==> config.mk <==
export PLATFORM = ihp-sg13g2
export DESIGN_NAME = fatori_err_collector
export DESIGN_NICKNAME = d
export VERILOG_FILES = /design/src/rtl/fatori_err_collector.sv
export SDC_FILE = /design/constraint.sdc
export NUM_CORES = 1
export LEC_CHECK = 0
export ABC_AREA = 1
export BUFFER_PORTS_ARGS = -buffer_cell sg13g2_buf_2
export CORE_ASPECT_RATIO = 0.7
export CORE_UTILIZATION = 49
export CTS_BUF_LIST = sg13g2_buf_8
export CTS_CLUSTER_DIAMETER = 50
export DETAILED_ROUTE_END_ITERATION = 8
export MAX_ROUTING_LAYER = Metal4
export PLACE_DENSITY = 0.8
export SYNTH_ARGS = -nofsm -noshare
export SYNTH_HDL_FRONTEND = slang
export SYNTH_SLANG_ARGS = --single-unit
==> constraint.sdc <==
create_clock -name clk_i -period 5 [get_ports clk_i]
set_input_delay 1 -clock clk_i [delete_from_list [all_inputs] [get_ports clk_i]]
set_output_delay 1 -clock clk_i [all_outputs]
set_load 0.005 [all_outputs]
==> src/rtl/fatori_err_collector.sv <==
// fatori_err_collector: edge-counts M-of-N monitor errors, escalates minor/major alerts, clear handshake.
module fatori_err_collector #(
  parameter int NUM_MON    = 4,
  parameter int CNT_W      = 8,
  parameter int MIN_THRESH = 16
) (
  input  logic                     clk_i,
  input  logic                     rst_i,
  input  logic [NUM_MON-1:0]       min_err_i,
  input  logic [NUM_MON-1:0]       maj_err_i,
  input  logic                     clr_req_i,
  output logic                     clr_ack_o,
  input  logic [$clog2(NUM_MON):0] rd_sel_i,
  output logic [CNT_W-1:0]         rd_cnt_o,
  output logic                     alert_minor_o,
  output logic                     alert_major_o,
  output logic [NUM_MON-1:0]       maj_src_o,
  output logic [1:0]               state_o
);
  localparam int TW = CNT_W + 4;
  localparam int SW = $clog2(NUM_MON) + 1;
  localparam int IW = NUM_MON > 1 ? $clog2(NUM_MON) : 1;
  localparam logic [SW-1:0] NM = SW'(NUM_MON);
  localparam logic [TW-1:0] TH = TW'(MIN_THRESH);
  typedef enum logic [1:0] {OK = 2'd0, MINOR = 2'd1, MAJOR = 2'd2, CLEAR = 2'd3} state_t;
  state_t              state_q, state_d;
  logic [NUM_MON-1:0]  min_q, maj_q, min_e, maj_e, maj_src_q, maj_src_d;
  logic [CNT_W-1:0]    cnt_q [NUM_MON];
  logic [CNT_W-1:0]    cnt_d [NUM_MON];
  logic [TW-1:0]       tot_q, tot_d;
  logic [TW:0]         sum;
  logic [CNT_W-1:0]    rd_q;
  logic                clr, go_clr, blk_q, ack_q, alert_q;
  always_comb begin
    min_e  = min_err_i & ~min_q;
    maj_e  = maj_err_i & ~maj_q;
    clr    = state_q == CLEAR;
    go_clr = !clr && clr_req_i && !blk_q;
    sum    = clr ? '0 : {1'b0, tot_q};
    for (int k = 0; k < NUM_MON; k++) begin
      sum      = sum + (TW+1)'(min_e[k]);
      cnt_d[k] = clr ? CNT_W'(min_e[k]) : cnt_q[k] + CNT_W'(min_e[k] && cnt_q[k] != '1);
    end
    tot_d     = sum[TW] ? '1 : sum[TW-1:0];
    maj_src_d = (clr ? '0 : maj_src_q) | maj_e;
    // clear wins over everything; major outranks minor and both are sticky until cleared
    state_d   = clr ? OK :
                go_clr ? CLEAR :
                (state_q == MAJOR || |maj_src_q) ? MAJOR :
                (state_q == MINOR || tot_q >= TH) ? MINOR : OK;
  end
  always_ff @(posedge clk_i) begin
    if (rst_i) begin
      state_q   <= OK;
      min_q     <= '0;
      maj_q     <= '0;
      maj_src_q <= '0;
      cnt_q     <= '{default: '0};
      tot_q     <= '0;
      blk_q     <= 1'b0;
      ack_q     <= 1'b0;
      alert_q   <= 1'b0;
      rd_q      <= '0;
    end else begin
      state_q   <= state_d;
      min_q     <= min_err_i;
      maj_q     <= maj_err_i;
      maj_src_q <= maj_src_d;
      cnt_q     <= cnt_d;
      tot_q     <= tot_d;
      blk_q     <= clr_req_i && (blk_q || clr);
      ack_q     <= go_clr;
      alert_q   <= !go_clr && tot_d >= TH;
      rd_q      <= rd_sel_i < NM ? cnt_q[rd_sel_i[IW-1:0]] : '0;
    end
  end
  assign clr_ack_o     = ack_q;
  assign rd_cnt_o      = rd_q;
  assign alert_minor_o = alert_q;
  assign alert_major_o = |maj_src_q;
  assign maj_src_o     = maj_src_q;
  assign state_o       = state_q;
endmodule

==> summary.txt, run 1 <==
Timing
  • Worst-margin pin slew: 0.372 ns
  • Max-fanout violation count: 1
  • Hold Fails Final Rpt: 0
  • Final Max Tran Viols: 0
  • Setup_tns: 0 ns
  • Fmax: 382 MHz
  • Slew HR: 0.852
  • Tcrit/Tclk final: 0.523
  • Tmin final: 2.62 ns
  • Unrepaired setup endpoints after global routing: no
  • Final setup fails: 0
  • Worst Clk Skew: 0.00360 ns

Power and ir drop
  • Power, Total: 1.28 mW
  • Worst VDD drop: 1.80 mV
  • Pwr Density: 172 nW/um^2
  • Static Leak: 326 nW

Final layout
  • Layout net count: 541
  • P&R area growth vs syn: 20.3%
  • Number of antenna diodes: 0
  • Share of cells above drive strength 1: 0.144

Clock network
  • Clock tree sinks: 69
  • Cts repair resizes: 0
  • Cts bufs inserted: 17
  • Max clock buf depth: 2
  • Post-CTS Setup Inserts: 0
  • CTS H-tree lvls: 4
  • Clk root buf: buf_8
  • Hold_buf cts: 0
  • Worst-path clk slew: 0.03 ns
  • CTS tree: done
  • Clk Latency, worst-skew pair: 0.23 ns

Die
  • Height of the chip: 129 um
  • Die width: 169 um
  • Die Area: 21,900 sq um
  • TAP cells: 0
  • Cell Rows: 24
  • Core area: 12,100 sq um
  • Top Ports: 31
  • Starting Density: 0.510

Placement
  • Final GP Congestion: 0.614
  • HPWL after DPL: 8490 um
  • Port Buffer Count: 30

Critical path
  • Register-to-Register Path Depth: 13
  • Critical Path Slowest Stage Cell: nand4_1
  • CP delay by family, top: simple AND/OR/NAND/NOR gates
  • RR Startpoint: min_q[1]
  • CP endpoint kind: flip-flop
  • Worst path arrival time: 2.70 ns
  • Worst R2R End: tot_q[2]
  • Nature of the critical path startpoint: primary input
  • Critical path peak fanout: 8
  • Worst Path Buf+Inv: 4
  • Setup crit start: min_err_i[1]
  • Critical path class: primary input to flip-flop
  • Largest stage delay, worst path: 0.22 ns
  • R2R setup slack: 3.05 ns
  • WP data required: 5.08 ns
  • Critical Path, Cell by Cell: buf_2, inv_4, nor2_2, nand2_2, inv_2, a21oi_2, xnor2_1, nor2b_2, nor2b_2, nor3_2, nand4_1, nor3_2, nand3_1, buf_1, a21oi_1
  • Levels on crit path: 15
  • Critical path capture point: tot_q[2]

Detailed routing
  • Via/cell ratio: 5.28
  • Residual DRC: 0
  • WL final: 10,700 um
  • Wire per inst: 20.0 um
  • TritonRoute pass-1 iters: 4
  • Vias post-DR: 2,829
  • First-iteration detailed-routing DRC count: 112
  • Final antenna-violating net count: 0

GRT
  • Gr usage total: 0.0989
  • Largest net degree at the start of global routing: 17
  • Vias in the first global route: 2,918
  • First-pass GRT wire length: 17,100 um
  • Initial antenna violation count: 0
  • GRT overflow: 0

Min path
  • Hold/Removal Path Class: flip-flop to flip-flop

Logic synthesis
  • Post-synth top area share: 0.546
  • Cells after Synth: 405
  • Flops & latches, synth: 69
  • Area leader, netlist: dfrbpq_1
  • Mapped Area: 6190 sq um
  • Sequential fraction of the synthesis area: 0.546
  • Mean Syn Cell Area: 15.3 sq um
  • Distinct cell type count after synthesis: 31
  • Top cells by area, synth: dfrbpq_1 (55%), a21oi_1 (7.3%), inv_1 (5.3%)
  • Yosys warning count: 1

Outcome
  • Violated checks: fanout limit
  • Status: complete, but fails checks

Flow run
  • Max cap viols: 0
final cells by class:
cell class,instances,area (sq um)
fillers,660,4700
flip-flops and latches,69,3380
tie cells,69,501
repair buffers,46,388
multi-input cells,257,2330
clock inverters,11,59.9
inverters,67,381
clock buffers,17,401
how the worst min path moves through the flow:
stage,to,startpoint,slack (ns),cells after the start
floorplan,cnt_q[17],cnt_q[17],0.28,2
global placement,maj_src_o[3],maj_q[3],0.29,2
detailed placement,maj_src_o[2],maj_q[2],0.29,2
CTS,maj_src_o[2],maj_q[2],0.30,2
global route,maj_src_o[2],maj_q[2],0.32,2
finish,maj_src_o[2],maj_q[2],0.30,2
sequential cells by signal, indices dropped and copies added (netlist names):
signal and flops:
min_q 4, rd_cnt_o 8, blk_q 1, clr_ack_o 1
tot_q 12, state_o 2, alert_minor_o 1, maj_src_o 4
maj_q 4, cnt_q 32
per-layer routing:
| layer | routed length [um] | part of all wire | vias to the layer above | global-route usage |
|---|---|---|---|---|
| Metal3 | 5020 | 0.47 | 58 | 0.117 |
| Metal5 | 0 | 0 | - | - |
| Metal2 | 5390 | 0.50 | 1229 | 0.173 |
| Metal1 | - | - | 1542 | - |
| Metal4 | 294 | 0.027 | 0 | 0 |
placed cells by master (no fill, tap or decap), drive strengths merged:
cell type and n:
a21o 1, a21oi 54, a22oi 3, and2 3, and3 1, buf 63
dfrbpq 69, inv 78, nand2 44, nand2b 10, nand3 13, nand4 4
nor2 45, nor2b 15, nor3 25, nor4 4, o21ai 27, or2 1
tiehi 69, xnor2 5, xor2 2
Yosys cell counts, drive strengths merged:
| cell type | n |
|---|---|
| dfrbpq | 69 |
| inv | 67 |
| a21oi | 54 |
| nor2 | 45 |
| nand2 | 44 |
| o21ai | 27 |
| nor3 | 25 |
| nor2b | 15 |
| nand3 | 13 |
| buf | 11 |
| nand2b | 10 |
| xnor2 | 5 |
| nand4 | 4 |
| nor4 | 4 |
| a22oi | 3 |
| and2 | 3 |
| xor2 | 2 |
| a21o | 1 |
| and3 | 1 |
| or2 | 1 |
| tiehi | 1 |
per-stage QoR:
stage | setup WS (ns) | instance area [sq um] | std cells | util | hold slack [ns]
5_1_grt | 2.23 | 7440 | 536 | 0.613 | 0.315
6_report | 2.38 | 7440 | 536 | 0.613 | 0.303
3_5_place_dp | 2.20 | 6980 | 508 | 0.575 | 0.295
2_1_floorplan | 2.59 | 6680 | 473 | - | 0.276
4_1_cts | 2.44 | 7440 | 536 | 0.613 | 0.304
3_3_place_gp | 2.33 | 6980 | 508 | 0.575 | 0.291
logic make-up (layout without fill, tap and decap cells):
| family | after synthesis | after routing | synth area share |
|---|---|---|---|
| other cells | 1 | 69 | 0.00117 |
| xor+xnor | 7 | 7 | 0.0164 |
| buf+inv | 78 | 141 | 0.0759 |
| compound gates | 85 | 85 | 0.130 |
| simple gates | 165 | 165 | 0.231 |
| flops | 69 | 69 | 0.546 |
report_power, final:
part	internal, mW	switching [mW]
clock	0.254	0.158
sequential	0.775	0.00739
combinational	0.0340	0.0532
total	1.06	0.218
worst min-delay path, stage by stage (launching register included):
cell	delay, ns
dfrbpq_1	0.17
nand2b_1	0.06
o21ai_1	0.04
No activity file was read; power rests on OpenSTA's default activity.
==> run 2, diff against run 1 <==
ABC_AREA = 0   (was 1)
PLACE_DENSITY = 0.79   (was 0.8)
clock period = 2.7 ns   (was 5 ns; I/O delays follow)
==> summary.txt, run 2 <==
Outcome
  • Status: complete, but fails checks
  • Violated checks: fanout limit

Timing
  • Slew HR: 0.893 (+0.0409)
  • Unrepaired setup endpoints after global routing: no
  • Final Max Tran Viols: 0 (unchanged)
  • Tmin final: 2.05 ns
  • Worst-margin pin slew: 0.269 ns (-0.103 ns)
  • Max-fanout violation count: 1 (unchanged)
  • Fmax: 488 MHz
  • Tcrit/Tclk final: 0.759
  • Final setup fails: 0 (unchanged)
  • Hold Fails Final Rpt: 0 (unchanged)
  • Setup WS post-layout: 0.650 ns (-1.73 ns)
  • Setup_tns: 0 ns (unchanged)
  • Worst Clk Skew: 0.00537 ns (+0.00177 ns)

Logic synthesis
  • Top cells by area, synth: dfrbpq_1 (53%), mux4_1 (4.8%), nor2_1 (4.8%)
  • Count leader, synth: dfrbpq_1
  • Post-synth top area share: 0.529 (-0.0168)
  • Cells after Synth: 353 (-13%)
  • Area leader, netlist: dfrbpq_1
  • Sequential fraction of the synthesis area: 0.529 (-0.0168)
  • Mean Syn Cell Area: 18.1 sq um (+18%)
  • Most used DFF post-synth: dfrbpq_1
  • Yosys warning count: 1 (unchanged)
  • Mapped Area: 6390 sq um (+3.2%)
  • Flops & latches, synth: 69 (unchanged)
  • Post-synth top cells: dfrbpq_1 (69), nor2_1 (42), nand2_1 (24)
  • Distinct cell type count after synthesis: 32 (+3.2%)

GRT
  • Gr usage total: 0.0883 (-0.0107)
  • Metal2 GRT Util: 0.144 (-0.0287)
  • Grt Metal3 use: 0.114 (-0.00359)
  • First-pass GRT wire length: 16,600 um (-2.8%)
  • GR Layer Usage Metal4: 0.000397 (+0.000397)
  • GRT overflow: 0 (unchanged)
  • Most Crowded Layer GR: Metal2
  • Vias in the first global route: 2,781 (-4.7%)
  • Initial antenna violation count: 0 (unchanged)
  • Largest net degree at the start of global routing: 17 (unchanged)

Critical path
  • CP most frequent cell: buf_1
  • Nature of the critical path startpoint: primary input
  • Worst path arrival time: 2.15 ns (-0.55 ns)
  • Critical path peak fanout: 8 (unchanged)
  • Setup crit start: min_err_i[3]
  • Worst Path Buf+Inv: 3 (-1)
  • RR Startpoint: state_o[1]
  • Critical path class: primary input to flip-flop
  • Register-to-Register Path Depth: 9 (-4)
  • Largest stage delay, worst path: 0.26 ns (+0.04 ns)
  • Critical Path, Cell by Cell: buf_2, nor2b_1, buf_1, nand2_2, a221oi_1, or4_1, nor2b_2, nand4_1, buf_1, a21oi_2
  • CP delay by family, top: simple AND/OR/NAND/NOR gates
  • CP endpoint kind: flip-flop
  • WP data required: 2.80 ns (-2.28 ns)
  • Critical Path Slowest Stage Cell: nor2b_1
  • Levels on crit path: 10 (-5)

Clock network
  • Hold_buf cts: 0 (unchanged)
  • Clk Latency, worst-skew pair: 0.23 ns (about the same)
  • Worst-path clk slew: 0.03 ns (about the same)
  • CTS H-tree lvls: 4 (unchanged)
  • Post-CTS Setup Inserts: 0 (unchanged)
  • Clock tree sinks: 69 (unchanged)
  • Clk root buf: buf_8
  • Cts bufs inserted: 17 (unchanged)
  • CTS tree: done
  • Cts repair resizes: 0 (unchanged)
  • Max clock buf depth: 2 (unchanged)

Power and ir drop
  • Pwr Density: 314 nW/um^2 (+82%)
  • Static Leak: 337 nW (+3.6%)
  • Comb power frac: 0.070 (+0.002)
  • Switch Pwr: 412 uW (+89%)
  • Worst VDD drop: 3.42 mV (+90%)
  • Sequential share of power: 0.609 (-0.002)
  • Int Power: 1.96 mW (+85%)
  • Clk pwr share: 0.321 (about the same)
  • Net Sw Frac: 0.173 (+0.00293)

Detailed routing
  • Final antenna-violating net count: 0 (unchanged)
  • First-iteration detailed-routing DRC count: 155 (+38%)
  • Via/cell ratio: 5.58 (+5.8%)
  • WL final: 10,300 um (-3.6%)
  • TritonRoute pass-1 iters: 4 (unchanged)
  • Vias post-DR: 2,669 (-5.7%)
  • Wire per inst: 21.6 um (+8.1%)
  • Residual DRC: 0 (unchanged)

Min path
  • Hold/Removal Path Class: flip-flop to flip-flop
  • Worst Hold Depth: 2 (unchanged)
  • Hold path start: maj_q[2]

Placement
  • Pre-CTS WS: 0.435 ns (-1.77 ns)
  • Port Buffer Count: 30 (unchanged)
  • Final GP Congestion: 0.588 (-4.2%)
  • HPWL after DPL: 7850 um (-7.5%)

Final layout
  • Commonest non-fill, non-tap cells in the layout: dfrbpq_1 (69), tiehi (69), nor2_1 (42)
  • P&R area growth vs syn: 18.5%
  • Number of antenna diodes: 0 (unchanged)
  • Share of cells above drive strength 1: 0.132 (-0.0119)
  • Biggest register: cnt_q
  • Max reg flops: 32 (unchanged)
  • Fill cell count: 614 (-7.0%)
  • Layout net count: 483 (-11%)

Die
  • Core area: 12,300 sq um (+1.4%)
  • Top Ports: 31 (unchanged)
  • Starting Density: 0.518 (+0.00870)
  • Die width: 171 um (+1.2%)
  • Die Area: 22,400 sq um (+2.4%)
  • TAP cells: 0 (unchanged)
  • Height of the chip: 131 um (+1.1%)
  • Cell Rows: 24 (unchanged)

Flow run
  • Max cap viols: 0 (unchanged)
==> run 2: cell count changes after synthesis, sizes merged, moves of 8 or more <==
cell | previous run | this run
mux4 | 0 | 8
nand2 | 44 | 26
nor3 | 25 | 11
inv | 67 | 13
and2 | 3 | 17
xor2 | 2 | 21
a21oi | 54 | 28
o21ai | 27 | 12
==> run 2: tightest hold or removal path: stages (launching register included) <==
cell and delay, ns:
dfrbpq_1 0.17, nand2b_1 0.06, o21ai_1 0.04
==> run 2: kinds of logic (layout without fill, tap and decap cells) <==
group,Yosys count,after routing,synth area share
other cells,1,69,0.00114
xor+xnor,32,32,0.0727
mux,9,9,0.0506
flops,69,69,0.529
simple gates,167,167,0.233
buf+inv,29,86,0.0352
compound gates,46,46,0.0778
==> run 2: routing by layer <==
layer	vias up	wire (um)	part of all wire
Metal1	1440	-	-
Metal4	0	210	0.020
Metal5	-	0	0
Metal3	63	5050	0.49
Metal2	1166	5060	0.49
==> run 2: per-stage QoR <==
stage,cells,utilization,area [sq um],hold WS (ns),power (mW)
3_5_place_dp,450,0.577,7110,0.295,1.62
6_report,478,0.614,7570,0.301,2.38
2_1_floorplan,421,-,6880,0.271,1.57
4_1_cts,478,0.614,7570,0.301,2.38
3_3_place_gp,450,0.577,7110,0.288,1.62
5_1_grt,478,0.614,7570,0.322,2.45
==> run 2: final cells by class <==
cell class	instances	area (sq um)	area share
Inverter	13	70.8	0.00935
Timing Repair Buffer	45	381	0.0503
Clock inverter	11	59.9	0.00791
Clock buffer	17	401	0.0530
Sequential cell	69	3380	0.447
Multi-Input combinational cell	254	2770	0.367
Tie cell	69	501	0.0662
==> run 2: final timing paths <==
kind / to / slack [ns]
setup / recovery: tot_q[1] / 0.65
hold / removal: maj_src_o[2] / 0.30
setup reg to reg: tot_q[1] / 0.87
hold reg to reg: maj_src_o[2] / 0.30
==> run 2: power groups by stage <==
stage	logic, mW	clock network [mW]	registers [mW]
6_report	0.166	0.763	1.45
5_1_grt	0.184	0.819	1.45
3_3_place_gp	0.159	0	1.46
2_1_floorplan	0.122	0	1.45
4_1_cts	0.163	0.775	1.45
3_5_place_dp	0.162	0	1.46
